### src/rtl/sqr_iter_pkg.sv
`default_nettype none
// ============================================================================
// Module   : sqr_pkg
// Purpose  : Shared types, default width and a reference product function
//            for the iterative shift-and-add squarer/multiplier.
// Revision : 1.0 - initial release
// ============================================================================
package sqr_pkg;

  localparam int SQR_W_DEFAULT = 10;

  typedef enum logic [1:0] {
    IDLE = 2'd0,
    CALC = 2'd1,
    DONE = 2'd2
  } state_t;

  // Full-precision product: a*a when mode is 0, a*b when mode is 1.
  function automatic logic [63:0] sqr_ref(input logic [31:0] a,
                                          input logic [31:0] b,
                                          input logic        mode);
    logic [63:0] x;
    logic [63:0] y;
    x = {32'd0, a};
    y = mode ? {32'd0, b} : {32'd0, a};
    return x * y;
  endfunction

endpackage
`default_nettype wire

### src/rtl/sqr_iter_if.sv
`default_nettype none
// ============================================================================
// Module   : sqr_iter_if
// Purpose  : Operand request and product response handshakes of sqr_iter.
//            master = requester/consumer side, slave = the squarer itself.
// Revision : 1.0 - initial release
// ============================================================================
interface sqr_iter_if
  import sqr_pkg::*;
#(
  parameter int W = SQR_W_DEFAULT
);

  logic           in_valid;
  logic           in_ready;
  logic           mul_mode;
  logic [W-1:0]   a;
  logic [W-1:0]   b;
  logic           out_valid;
  logic           out_ready;
  logic [2*W-1:0] product;
  logic           busy;

  modport master (
    output in_valid, mul_mode, a, b, out_ready,
    input  in_ready, out_valid, product, busy
  );

  modport slave (
    input  in_valid, mul_mode, a, b, out_ready,
    output in_ready, out_valid, product, busy
  );

endinterface
`default_nettype wire

### src/rtl/sqr_iter_shift_add_step.sv
`default_nettype none
// ============================================================================
// Module   : shift_add_step
// Purpose  : One shift-and-add iteration: conditionally add the multiplicand
//            into the accumulator, then shift multiplicand left and
//            multiplier right. Purely combinational.
// Revision : 1.0 - initial release
// ============================================================================
module shift_add_step
  import sqr_pkg::*;
#(
  parameter int W = SQR_W_DEFAULT
) (
  input  logic [2*W-1:0] acc,
  input  logic [2*W-1:0] mcand,
  input  logic [W-1:0]   mplier,
  output logic [2*W-1:0] acc_nxt,
  output logic [2*W-1:0] mcand_nxt,
  output logic [W-1:0]   mplier_nxt
);

  // Sum is 2W wide; the multiplicand never exceeds 2W bits after W shifts.
  always_comb begin : p_step
    acc_nxt    = mplier[0] ? (acc + mcand) : acc;
    mcand_nxt  = mcand << 1;
    mplier_nxt = mplier >> 1;
  end

endmodule
`default_nettype wire

### src/rtl/sqr_iter.sv
`default_nettype none
// ============================================================================
// Module   : sqr_iter
// Purpose  : Iterative shift-and-add squarer / multiplier, one multiplier bit
//            per clock, full 2W-bit product, valid/ready on both sides.
// Options  : SQR_ITER_EARLY_EXIT_EN - finish as soon as the remaining
//            multiplier bits are all zero (data-dependent latency).
// Revision : 1.0 - initial release
// ============================================================================
module sqr_iter
  import sqr_pkg::*;
#(
  parameter int W = SQR_W_DEFAULT
) (
  input  logic        clk,
  input  logic        rst,
  sqr_iter_if.slave   bus
);

  localparam int CW = $clog2(W + 1);

  state_t          r_state;
  state_t          w_state_nxt;
  logic [2*W-1:0]  r_acc;
  logic [2*W-1:0]  r_mcand;
  logic [W-1:0]    r_mplier;
  logic [CW-1:0]   r_cnt;

  logic [2*W-1:0]  w_acc_step;
  logic [2*W-1:0]  w_mcand_step;
  logic [W-1:0]    w_mplier_step;
  logic [W-1:0]    w_mplier_in;
  logic            w_last;

  assign w_mplier_in = bus.mul_mode ? bus.b : bus.a;

  shift_add_step #(.W(W)) u_step (
    .acc        (r_acc),
    .mcand      (r_mcand),
    .mplier     (r_mplier),
    .acc_nxt    (w_acc_step),
    .mcand_nxt  (w_mcand_step),
    .mplier_nxt (w_mplier_step)
  );

`ifdef SQR_ITER_EARLY_EXIT_EN
  // Leave CALC on the W-th step or once no set multiplier bits remain.
  assign w_last = (r_cnt == CW'(W - 1)) || (w_mplier_step == '0);
`else
  // Leave CALC on the W-th step regardless of operand value.
  assign w_last = (r_cnt == CW'(W - 1));
`endif

  // State register.
  always_ff @(posedge clk) begin : p_state
    if (rst) r_state <= IDLE;
    else     r_state <= w_state_nxt;
  end

  // Next-state decode; accept only from IDLE, handoff from DONE.
  always_comb begin : p_fsm_next
    w_state_nxt = r_state;
    case (r_state)
      IDLE: begin
        if (bus.in_valid) begin
`ifdef SQR_ITER_EARLY_EXIT_EN
          w_state_nxt = (w_mplier_in == '0) ? DONE : CALC;
`else
          w_state_nxt = CALC;
`endif
        end
      end
      CALC:    if (w_last) w_state_nxt = DONE;
      DONE:    if (bus.out_ready) w_state_nxt = IDLE;
      default: w_state_nxt = IDLE;
    endcase
  end

  // Datapath: load operands at accept, step while in CALC, hold in DONE.
  always_ff @(posedge clk) begin : p_datapath
    if (rst) begin
      r_acc    <= '0;
      r_mcand  <= '0;
      r_mplier <= '0;
      r_cnt    <= '0;
    end else begin
      case (r_state)
        IDLE: begin
          if (bus.in_valid) begin
            r_acc    <= '0;
            r_mcand  <= {{W{1'b0}}, bus.a};
            r_mplier <= w_mplier_in;
            r_cnt    <= '0;
          end
        end
        CALC: begin
          r_acc    <= w_acc_step;
          r_mcand  <= w_mcand_step;
          r_mplier <= w_mplier_step;
          r_cnt    <= r_cnt + CW'(1);
        end
        default: begin
        end
      endcase
    end
  end

  // Handshake outputs come from state only; reset forces both quiet.
  assign bus.in_ready  = (r_state == IDLE) && !rst;
  assign bus.out_valid = (r_state == DONE) && !rst;
  assign bus.busy      = (r_state != IDLE);
  assign bus.product   = r_acc;

endmodule
`default_nettype wire

### src/flat_wrapper.sv
// flat-port wrapper written by rule: the top's interface ports become plain ports
module sqr_iter_flat import sqr_pkg::*;
#(
  parameter int W = SQR_W_DEFAULT
)
  (clk, rst, bus_in_valid, bus_mul_mode, bus_a, bus_b, bus_out_ready, bus_in_ready, bus_out_valid, bus_product, bus_busy);
  sqr_iter_if #(.W(W)) bus_i ();
  input  logic clk;
  input  logic rst;
  input wire logic [$bits(bus_i.in_valid)-1:0] bus_in_valid;
  input wire logic [$bits(bus_i.mul_mode)-1:0] bus_mul_mode;
  input wire logic [$bits(bus_i.a)-1:0] bus_a;
  input wire logic [$bits(bus_i.b)-1:0] bus_b;
  input wire logic [$bits(bus_i.out_ready)-1:0] bus_out_ready;
  output wire logic [$bits(bus_i.in_ready)-1:0] bus_in_ready;
  output wire logic [$bits(bus_i.out_valid)-1:0] bus_out_valid;
  output wire logic [$bits(bus_i.product)-1:0] bus_product;
  output wire logic [$bits(bus_i.busy)-1:0] bus_busy;
  assign bus_i.in_valid = bus_in_valid;
  assign bus_i.mul_mode = bus_mul_mode;
  assign bus_i.a = bus_a;
  assign bus_i.b = bus_b;
  assign bus_i.out_ready = bus_out_ready;
  assign bus_in_ready = bus_i.in_ready;
  assign bus_out_valid = bus_i.out_valid;
  assign bus_product = bus_i.product;
  assign bus_busy = bus_i.busy;
  sqr_iter #(.W(W)) u_core (.clk(clk), .rst(rst), .bus(bus_i));
endmodule
### config.mk
export PLATFORM = ihp-sg13g2
export DESIGN_NAME = sqr_iter_flat
export DESIGN_NICKNAME = d
export VERILOG_FILES = /design/src/rtl/sqr_iter_pkg.sv /design/src/rtl/sqr_iter_if.sv /design/src/rtl/sqr_iter_shift_add_step.sv /design/src/rtl/sqr_iter.sv /design/src/flat_wrapper.sv
export SDC_FILE = /design/constraint.sdc
export NUM_CORES = 1
export LEC_CHECK = 0
export CAP_MARGIN = 25
export CORE_MARGIN = 35
export CORE_UTILIZATION = 57
export DETAILED_ROUTE_END_ITERATION = 7
export DONT_BUFFER_PORTS = 1
export GPL_ROUTABILITY_DRIVEN = 0
export PLACE_DENSITY_LB_ADDON = 0.12
export SYNTH_ARGS = -nofsm -noshare
export SYNTH_HDL_FRONTEND = slang
export SYNTH_SLANG_ARGS = --single-unit
export TNS_END_PERCENT = 20
### constraint.sdc
create_clock -name clk -period 1.7 [get_ports clk]
set_input_delay 0.085 -clock clk [delete_from_list [all_inputs] [get_ports clk]]
set_output_delay 0.085 -clock clk [all_outputs]
set_load 0.05 [all_outputs]
==> flow_summary.toml, run 1 <==
[critical_path]
end_kind = "flop"
required_ps = 1820
worst_setup_path_start_kind = "flop"
cp.arrival_ps = 2240
worstPathMaxFanout = 4
crit_type = "flop to flop"

[cts]
htreeDepth = 3
clkSinkCount = 56
clock_latency_ps = 240
clockRootBuffer = "buf_4"
cts_tree = "done"
clkSlewWorstSetupHoldPaths_ps = 60
cts_max_path_buffers = 2
cts-buffers-inserted = 9

[synthesis]
ys_seq_area_share_pct = 41.8
synth_flop_cell = "dfrbpq_1"
synth.top_cell.area_share_pct = 41.8
netlist_area_sq_um = 6560
yosysMostFrequentCell = "nor2_1"
synth_area_leaders = "dfrbpq_1 (42%), nor2_1 (7.7%), a21oi_1 (7.7%), a22oi_1 (6.1%), nand2_1 (4.8%)"
synthCells = 474
yosysUniqueCellTypes = 29
ys_ff_latch = 56
synth_area_per_cell_sq_um = 13.8
synthTopCellsByCount = "nor2_1 (70), a21oi_1 (56), dfrbpq_1 (56)"
yosysTopAreaCell = "dfrbpq_1"
yosysWarnings = 1

[detailed_routing]
drc_errors = 0
dr_wl_metal4_um = 671
via_count = 3787
route.metal3.wl_mm = 6.50
firstDrtPassIters = 4
wirelength_mm = 14.8
ant_nets = 0
drt_iter0_markers = 276
via_per_inst = 5.78
metal2_length_mm = 7.56
drt-wirelength-per-cell_um = 22.6

[cells_and_area]
seqCellArea_sq_um = 2750
multi_input_area_sq_um = 3470
antenna_cells = 0
area_growth_pct = 27.0
drive_above_1_share_pct = 7.18
instances_no_fill = 655
fillers = 495
nNetsFinal = 676
fin_util_pct = 76.3

[floorplanning]
die_area_sq_um = 31400
core_region_area_sq_um = 10900
row_count = 27
die-width_um = 177
tap-cell-count = 0
floorplan.initialDensity_pct = 60.1
io_pins = 48
die_h_um = 177

[sta]
rsz0062_at_grt = "yes"
finalSetupViolCount = 15
slew_headroom_pct = 82.0
slew_violations = 0
hold_violations = 28
finalClockSkew_ps = 11.5
fin_crit_sh_pct = 125
drv_fanout = 0
worst_pin_slew_ps = 452
max_freq_mhz = 471
timing.hold.ws_ps = -99.1
fin_crit_ps = 2120
fin_ws_ps = -422

[run]
drv_cap = 0

[pwr]
p_leak_nw = 209
power_density_nw_per_um2 = 316
vdd_drop_max_mv = 3.82

[global_route]
antenna_found_initial = 0
grt_pass1_vias = 3673
grt_pass1_wl_mm = 22.7
track_usage_pct = 6.10
grt_start_max_net_pins = 62
grt_overflow_total = 0

[place]
numPlacedInstances = 582
dpl.hpwl_mm = 10.4
post-place-ws_ps = -288
portBuffers = 0

[min_path]
hold_path.class = "input port to flop"

[run_status]
violations = "hold timing, setup timing"
status = "finished with violations"
[cell usage in the layout, fill, tap and decap left out, types with 3 or more instances in the layout]
master / instances
nand2_1: 43
a21o_1: 7
xnor2_1: 9
nor2_2: 3
a21oi_1: 51
nor2b_1: 6
buf_4: 9
a22oi_1: 37
nand3_1: 10
nand2b_1: 12
buf_8: 4
dfrbpq_2: 4
nor3_1: 18
buf_2: 15
a21oi_2: 7
xor2_1: 9
and2_1: 7
tiehi: 56
dlygate4sd3_1: 26
mux2_1: 10
dfrbpq_1: 52
inv_1: 17
nor3_2: 3
a221oi_1: 3
or2_1: 9
nand3b_1: 3
buf_1: 114
nand4_1: 5
nor2_1: 67
o21ai_1: 31
[flip-flops by register name (all words and copies together), names as in the netlist]
signal,count
u_core.r_state,2
u_core.r_cnt,4
u_core.r_mcand,20
u_core.r_mplier,10
u_core.bus.product,20
[final cells by class]
type,instances,share of cell area [%]
multi-input combinational,358,41.7
tie,56,4.88
clock buffer,15,2.09
sequential,56,33.0
inverter,17,1.11
timing repair buffer,153,17.3
[repair_timing]
action,CTS,global route
cloned,0,0
hold endpoints to repair,54,32
gates resized for setup,4,28
setup buffers,27,18
pin swaps,11,22
hold buffers,22,4
endpoints found under the setup margin,12,30
[logic make-up after synthesis]
logic type / after synthesis / synth area share, %
AO/OA/AOI/OAI: 136 / 20.6
XOR/XNOR: 18 / 3.98
buffers and inverters: 59 / 6.28
flip-flops: 56 / 41.8
multiplexers: 10 / 2.77
other: 1 / 0.111
AND/OR/NAND/NOR: 194 / 24.4
[report_power, final]
| group | internal, W | switching (W) |
|---|---|---|
| sequential | 0.00182 | 0.0000189 |
| combinational | 0.000109 | 0.000144 |
| clock | 0.000236 | 0.000303 |
| total | 0.00216 | 0.000467 |
[critical path, stage by stage (launching register included)]
cell      delay (ps)
dfrbpq_2         210
a22oi_1           90
o21ai_1          170
buf_2            130
nand3_1           90
a221oi_1         230
buf_2            150
buf_8             70
a21o_1           130
a21oi_2           90
o21ai_1          160
a21oi_2          100
xor2_1           130
or4_1            210
nand3_1           40
[layer usage]
| layer | track usage (%) | part of all wire [%] | vias up |
|---|---|---|---|
| Metal1 | - | - | 1984 |
| Metal5 | 0 | 0.30 | - |
| Metal3 | 9.97 | 44 | 125 |
| Metal4 | 0 | 4.5 | 2 |
| Metal2 | 15.0 | 51 | 1676 |
[worst paths after layout]
path,from,end,slack [ps],depth (start not counted)
worst min register to register,u_core.r_mplier[4]$_SDFFE_PP0P_,u_core.r_mplier[3]$_SDFFE_PP0P_,300,2
worst max-delay path,u_core.bus.product[1]$_SDFFE_PP0P_,u_core.bus.product[14]$_SDFFE_PP0P_,-420,14
worst max register to register,u_core.bus.product[1]$_SDFFE_PP0P_,u_core.bus.product[14]$_SDFFE_PP0P_,-420,14
worst min-delay path,rst,u_core.bus.product[8]$_SDFFE_PP0P_,-100,1
[per-stage QoR]
| step | setup TNS, ps | total power (W) | hold slack, ps | instance area [sq um] |
|---|---|---|---|---|
| 2_1_floorplan | -492 | 0.00204 | 213 | 6970 |
| 3_3_place_gp | -750 | 0.00208 | 177 | 7360 |
| 3_5_place_dp | -2020 | 0.00208 | 176 | 7360 |
| 4_1_cts | -2020 | 0.00262 | -79.1 | 8100 |
| 5_1_grt | -5990 | 0.00271 | -101 | 8340 |
| 6_report | -4030 | 0.00263 | -99.1 | 8340 |
(Power assumes the default switching activity.)
==> run 2, diff against run 1 <==
- CAP_MARGIN: 25 -> 20
- PLACE_DENSITY: unset -> 0.78
- PLACE_DENSITY_LB_ADDON: 0.12 -> unset
==> run 2 against run 1 <==
  * The flow still finishes with violations (hold timing, setup timing)
  * Clock skew fell by 4.1 ps
  * Total power barely moved
  * Clock-buffer cell count did not move
  * Combinational power rose by 4%
  * Register-to-register slack improved by 240 ps
  * Largest power group unchanged
==> flow_summary.toml, run 2 (synthesis results as in run 1) <==
[sta]
fin_crit_ps = 1890
worst_pin_slew_ps = 482
fin_ws_ps = -187
hold_violations = 17
max_freq_mhz = 530
finalClockSkew_ps = 7.33
drv_fanout = 0
rsz0062_at_grt = "yes"
timing.hold.ws_ps = -104
fin_crit_sh_pct = 111
finalSetupViolCount = 10
setup_tns_ps = -984
slew_headroom_pct = 80.8
slew_violations = 0

[critical_path]
rr_endpoint = "u_core.bus.product[14]$_SDFFE_PP0P_"
crit_type = "flop to flop"
rr_startpoint = "u_core.bus.product[1]$_SDFFE_PP0P_"
end_kind = "flop"
r2r_cells = 13
cp-startpoint = "u_core.bus.product[1]$_SDFFE_PP0P_"
critPathCapture = "u_core.bus.product[14]$_SDFFE_PP0P_"
worstPathMaxFanout = 3
timing.reg2reg.setup_slack_ps = -190
required_ps = 1830
worst_setup_path_start_kind = "flop"
cp.arrival_ps = 2010

[place]
numPlacedInstances = 582
portBuffers = 0
post-place-ws_ps = -155
dpl.hpwl_mm = 10.5

[cells_and_area]
area_growth_pct = 25.1
fillers = 499
antenna_cells = 0
final_common_cell = "buf_1"
nNetsFinal = 661
instances_no_fill = 640
mostFrequentLayoutCells = "buf_1 (99), nor2_1 (70), tiehi (56)"
drive_above_1_share_pct = 4.38

[cts]
clock_latency_ps = 240
clkSinkCount = 56
cts-buffers-inserted = 9
hold_buffers = 37
clkSlewWorstSetupHoldPaths_ps = 50
htreeDepth = 3
cts_max_path_buffers = 2
cts_tree = "done"
clockRootBuffer = "buf_4"

[pwr]
internal_power_w = 0.00218
p_seq_share_pct = 70.0
p_leak_nw = 215
p_switching_w = 0.000453
power_switching_share_pct = 17.2
total_power_w = 0.00263
power_density_nw_per_um2 = 320
vdd_drop_max_mv = 4.93
pwr-share-comb_pct = 10.0
pwr-share-clk_pct = 20.0

[global_route]
track_usage_pct = 6.15
metal4_usage_pct = 0.126
grt_overflow_total = 0
grt_pass1_vias = 3544
antenna_found_initial = 0
grt_pass1_wl_mm = 22.6
grtUsagemetal2_pct = 15.9
busiest_layer = "Metal2"
grt_util_metal3_pct = 9.28
grt_start_max_net_pins = 62

[floorplanning]
row_count = 27
die-width_um = 177
io_pins = 48
tap-cell-count = 0
die_area_sq_um = 31400
die_h_um = 177
core_region_area_sq_um = 10900
floorplan.initialDensity_pct = 60.1

[detailed_routing]
drt-wirelength-per-cell_um = 22.3
ant_nets = 0
firstDrtPassIters = 4
via_count = 3703
wirelength_mm = 14.3
drc_errors = 0
via_per_inst = 5.79
drt_iter0_markers = 191

[min_path]
hold_path.class = "input port to flop"
hold_depth = 1

[run_status]
violations = "hold timing, setup timing"
status = "finished with violations"

[run]
drv_cap = 0
run 2: area by class of cell:
class	count	area, sq um	share of cell area, %
inverter	17	92.5	1.13
multi-input combinational	358	3430	41.8
tie	56	406	4.95
timing repair buffer	138	1360	16.5
sequential	56	2750	33.5
clock buffer	15	174	2.12
run 2: timing repair:
| item | 4_1_cts | 5_1_grt |
|---|---|---|
| setup endpoints to repair | 10 | 31 |
| setup buffers | 4 | 2 |
| pin swaps | 9 | 3 |
| hold endpoints to repair | 54 | 17 |
| gates resized for setup | 5 | 6 |
run 2: how the worst min path moves through the flow:
stage / from / endpoint / slack (ps)
after global placement: rst / u_core.bus.product[9]$_SDFFE_PP0P_ / 180
after CTS: rst / u_core.bus.product[9]$_SDFFE_PP0P_ / -90
final: rst / u_core.bus.product[8]$_SDFFE_PP0P_ / -100
after detailed placement: rst / u_core.bus.product[9]$_SDFFE_PP0P_ / 180
after floorplan: bus_a[0] / u_core.r_mcand[0]$_SDFFE_PP0P_ / 210
after global routing: rst / u_core.bus.product[10]$_SDFFE_PP0P_ / -110
run 2: per-stage QoR:
stage / util [%] / instance area [sq um]
floorplan: - / 6970
global placement: 67.2 / 7340
detailed placement: 67.2 / 7340
CTS: 74.8 / 8180
global route: 75.1 / 8210
finish: 75.1 / 8210
run 2: power groups by stage:
stage / sequential [W] / clock, W / combinational [W]
3_5_place_dp: 0.00187 / 0 / 0.000216
4_1_cts: 0.00184 / 0.000541 / 0.000253
3_3_place_gp: 0.00187 / 0 / 0.000209
6_report: 0.00184 / 0.000525 / 0.000264
2_1_floorplan: 0.00186 / 0 / 0.000173
5_1_grt: 0.00184 / 0.000588 / 0.000290
run 2: metal layers:
metal / wire [um] / vias up
Metal3: 6180 / 121
Metal4: 630 / 0
Metal1: - / 1943
Metal5: 0 / -
Metal2: 7490 / 1639
run 2: worst max-delay path, cell delays in order (launching register included):
cell      delay (ps)
dfrbpq_2         200
a22oi_1           70
o21ai_1          150
a21oi_1          130
a221oi_1         170
buf_2            120
buf_1             90
a21o_1           150
a21oi_2           80
o21ai_1          130
a21oi_2           90
xor2_1           140
or4_1            190
nand3_1           50
==> run 3, diff against run 2 <==
- SETUP_SLACK_MARGIN: unset -> 0.05
==> run 3 against run 2 <==
  * The run still ends with hold timing, setup timing unresolved
  * Non-clock buffer count is 2 lower
  * Wire length decreased by 0.45%
  * Die area stayed put
  * Utilization is 0.25 points lower
  * Critical path type unchanged
==> flow_summary.toml, run 3 (synthesis results as in run 1) <==
[sta]
finalClockSkew_ps = 7.55
worst_pin_slew_ps = 482
hold_violations = 19
slew_violations = 0
finalSetupViolCount = 10
timing.hold.ws_ps = -103
slew_headroom_pct = 80.8
fin_crit_sh_pct = 111
rsz0062_at_grt = "yes"
drv_fanout = 0
max_freq_mhz = 529
fin_crit_ps = 1890
fin_ws_ps = -191

[cells_and_area]
final_common_cell = "buf_1"
drive_above_1_share_pct = 4.86
nNetsFinal = 659
mostFrequentLayoutCells = "buf_1 (95), nor2_1 (70), tiehi (56)"
antenna_cells = 0
area_growth_pct = 24.7
fillers = 501
fin_util_pct = 74.9
instances_no_fill = 638

[min_path]
hold_path.class = "input port to flop"

[cts]
clock_latency_ps = 240
cts_tree = "done"
hold_buffers = 35
clkSinkCount = 56
cts_max_path_buffers = 2
cts-buffers-inserted = 9
clockRootBuffer = "buf_4"
clkSlewWorstSetupHoldPaths_ps = 50
htreeDepth = 3

[global_route]
grt_pass1_vias = 3526
track_usage_pct = 6.14
grt_pass1_wl_mm = 22.5
grt_start_max_net_pins = 62
antenna_found_initial = 0
grt_overflow_total = 0

[floorplanning]
die-width_um = 177
die_h_um = 177
io_pins = 48
core_region_area_sq_um = 10900
floorplan.initialDensity_pct = 60.1
die_area_sq_um = 31400
row_count = 27
tap-cell-count = 0

[detailed_routing]
via_count = 3699
wirelength_mm = 14.2
firstDrtPassIters = 4
drt_iter0_markers = 212
drc_errors = 0
drt-wirelength-per-cell_um = 22.3
via_per_inst = 5.80
ant_nets = 0

[critical_path]
required_ps = 1830
worstPathMaxFanout = 3
crit_type = "flop to flop"
worst_setup_path_start_kind = "flop"
end_kind = "flop"
cp.arrival_ps = 2020

[run_status]
status = "finished with violations"
violations = "hold timing, setup timing"

[place]
numPlacedInstances = 582
portBuffers = 0
dpl.hpwl_mm = 10.5

[run]
drv_cap = 0

[pwr]
p_leak_nw = 216
power_density_nw_per_um2 = 322
vdd_drop_max_mv = 4.38
-- run 3: where the power goes --
| part | switching [W] | internal [W] | total (W) |
|---|---|---|---|
| registers | 0.0000191 | 0.00182 | 0.00184 |
| logic | 0.000145 | 0.000121 | 0.000266 |
| clock network | 0.000289 | 0.000235 | 0.000524 |
-- run 3: repair_timing --
| action | in CTS | in global routing |
|---|---|---|
| hold endpoints to repair | 54 | 19 |
| endpoints found under the setup margin | 11 | 37 |
| gates resized for setup | 5 | 9 |
| pin swaps | 9 | 3 |
| setup buffers | 4 | 2 |
-- run 3: worst paths after layout --
kind / startpoint / endpoint / slack, ps / depth (start not counted)
worst max-delay path: u_core.bus.product[1]$_SDFFE_PP0P_ / u_core.bus.product[14]$_SDFFE_PP0P_ / -190 / 13
worst min register to register: u_core.r_mcand[3]$_SDFFE_PP0P_ / u_core.r_mcand[3]$_SDFFE_PP0P_ / 340 / 2
worst min-delay path: rst / u_core.bus.product[8]$_SDFFE_PP0P_ / -100 / 1
worst max register to register: u_core.bus.product[1]$_SDFFE_PP0P_ / u_core.bus.product[14]$_SDFFE_PP0P_ / -190 / 13
-- run 3: stage by stage --
stage / total power [W] / cell area, sq um / TNS (ps) / hold slack, ps / worst slack [ps]
2_1_floorplan: 0.00204 / 6970 / -492 / 213 / -192
3_3_place_gp: 0.00207 / 7340 / -322 / 180 / -80.4
3_5_place_dp: 0.00208 / 7340 / -753 / 178 / -155
4_1_cts: 0.00263 / 8140 / -662 / -89.1 / -138
5_1_grt: 0.00272 / 8180 / -2720 / -111 / -326
6_report: 0.00263 / 8180 / -1030 / -103 / -191
-- run 3: area by class of cell --
class / instances / area [sq um] / area share, %
flip-flops and latches: 56 / 2750 / 33.6
repair buffers: 136 / 1330 / 16.3
clock buffers: 15 / 174 / 2.13
inverters: 17 / 92.5 / 1.13
tie cells: 56 / 406 / 4.97
multi-input cells: 358 / 3430 / 41.9
-- run 3: layer usage --
metal	wire, um	share of wire [%]	track usage, %
Metal2	7400	52	15.9
Metal3	6200	44	9.26
Metal4	640	4.5	0.126
Metal5	0	0	0
-- run 3: worst max-delay path, cell delays in order (launching register included) --
cell and delay, ps:
dfrbpq_2 200, a22oi_1 70, o21ai_1 150, a21oi_1 130
a221oi_1 170, buf_2 120, buf_1 90, a21o_1 150
a21oi_2 80, o21ai_1 130, a21oi_2 90, xor2_1 140
or4_1 190, nand3_1 50
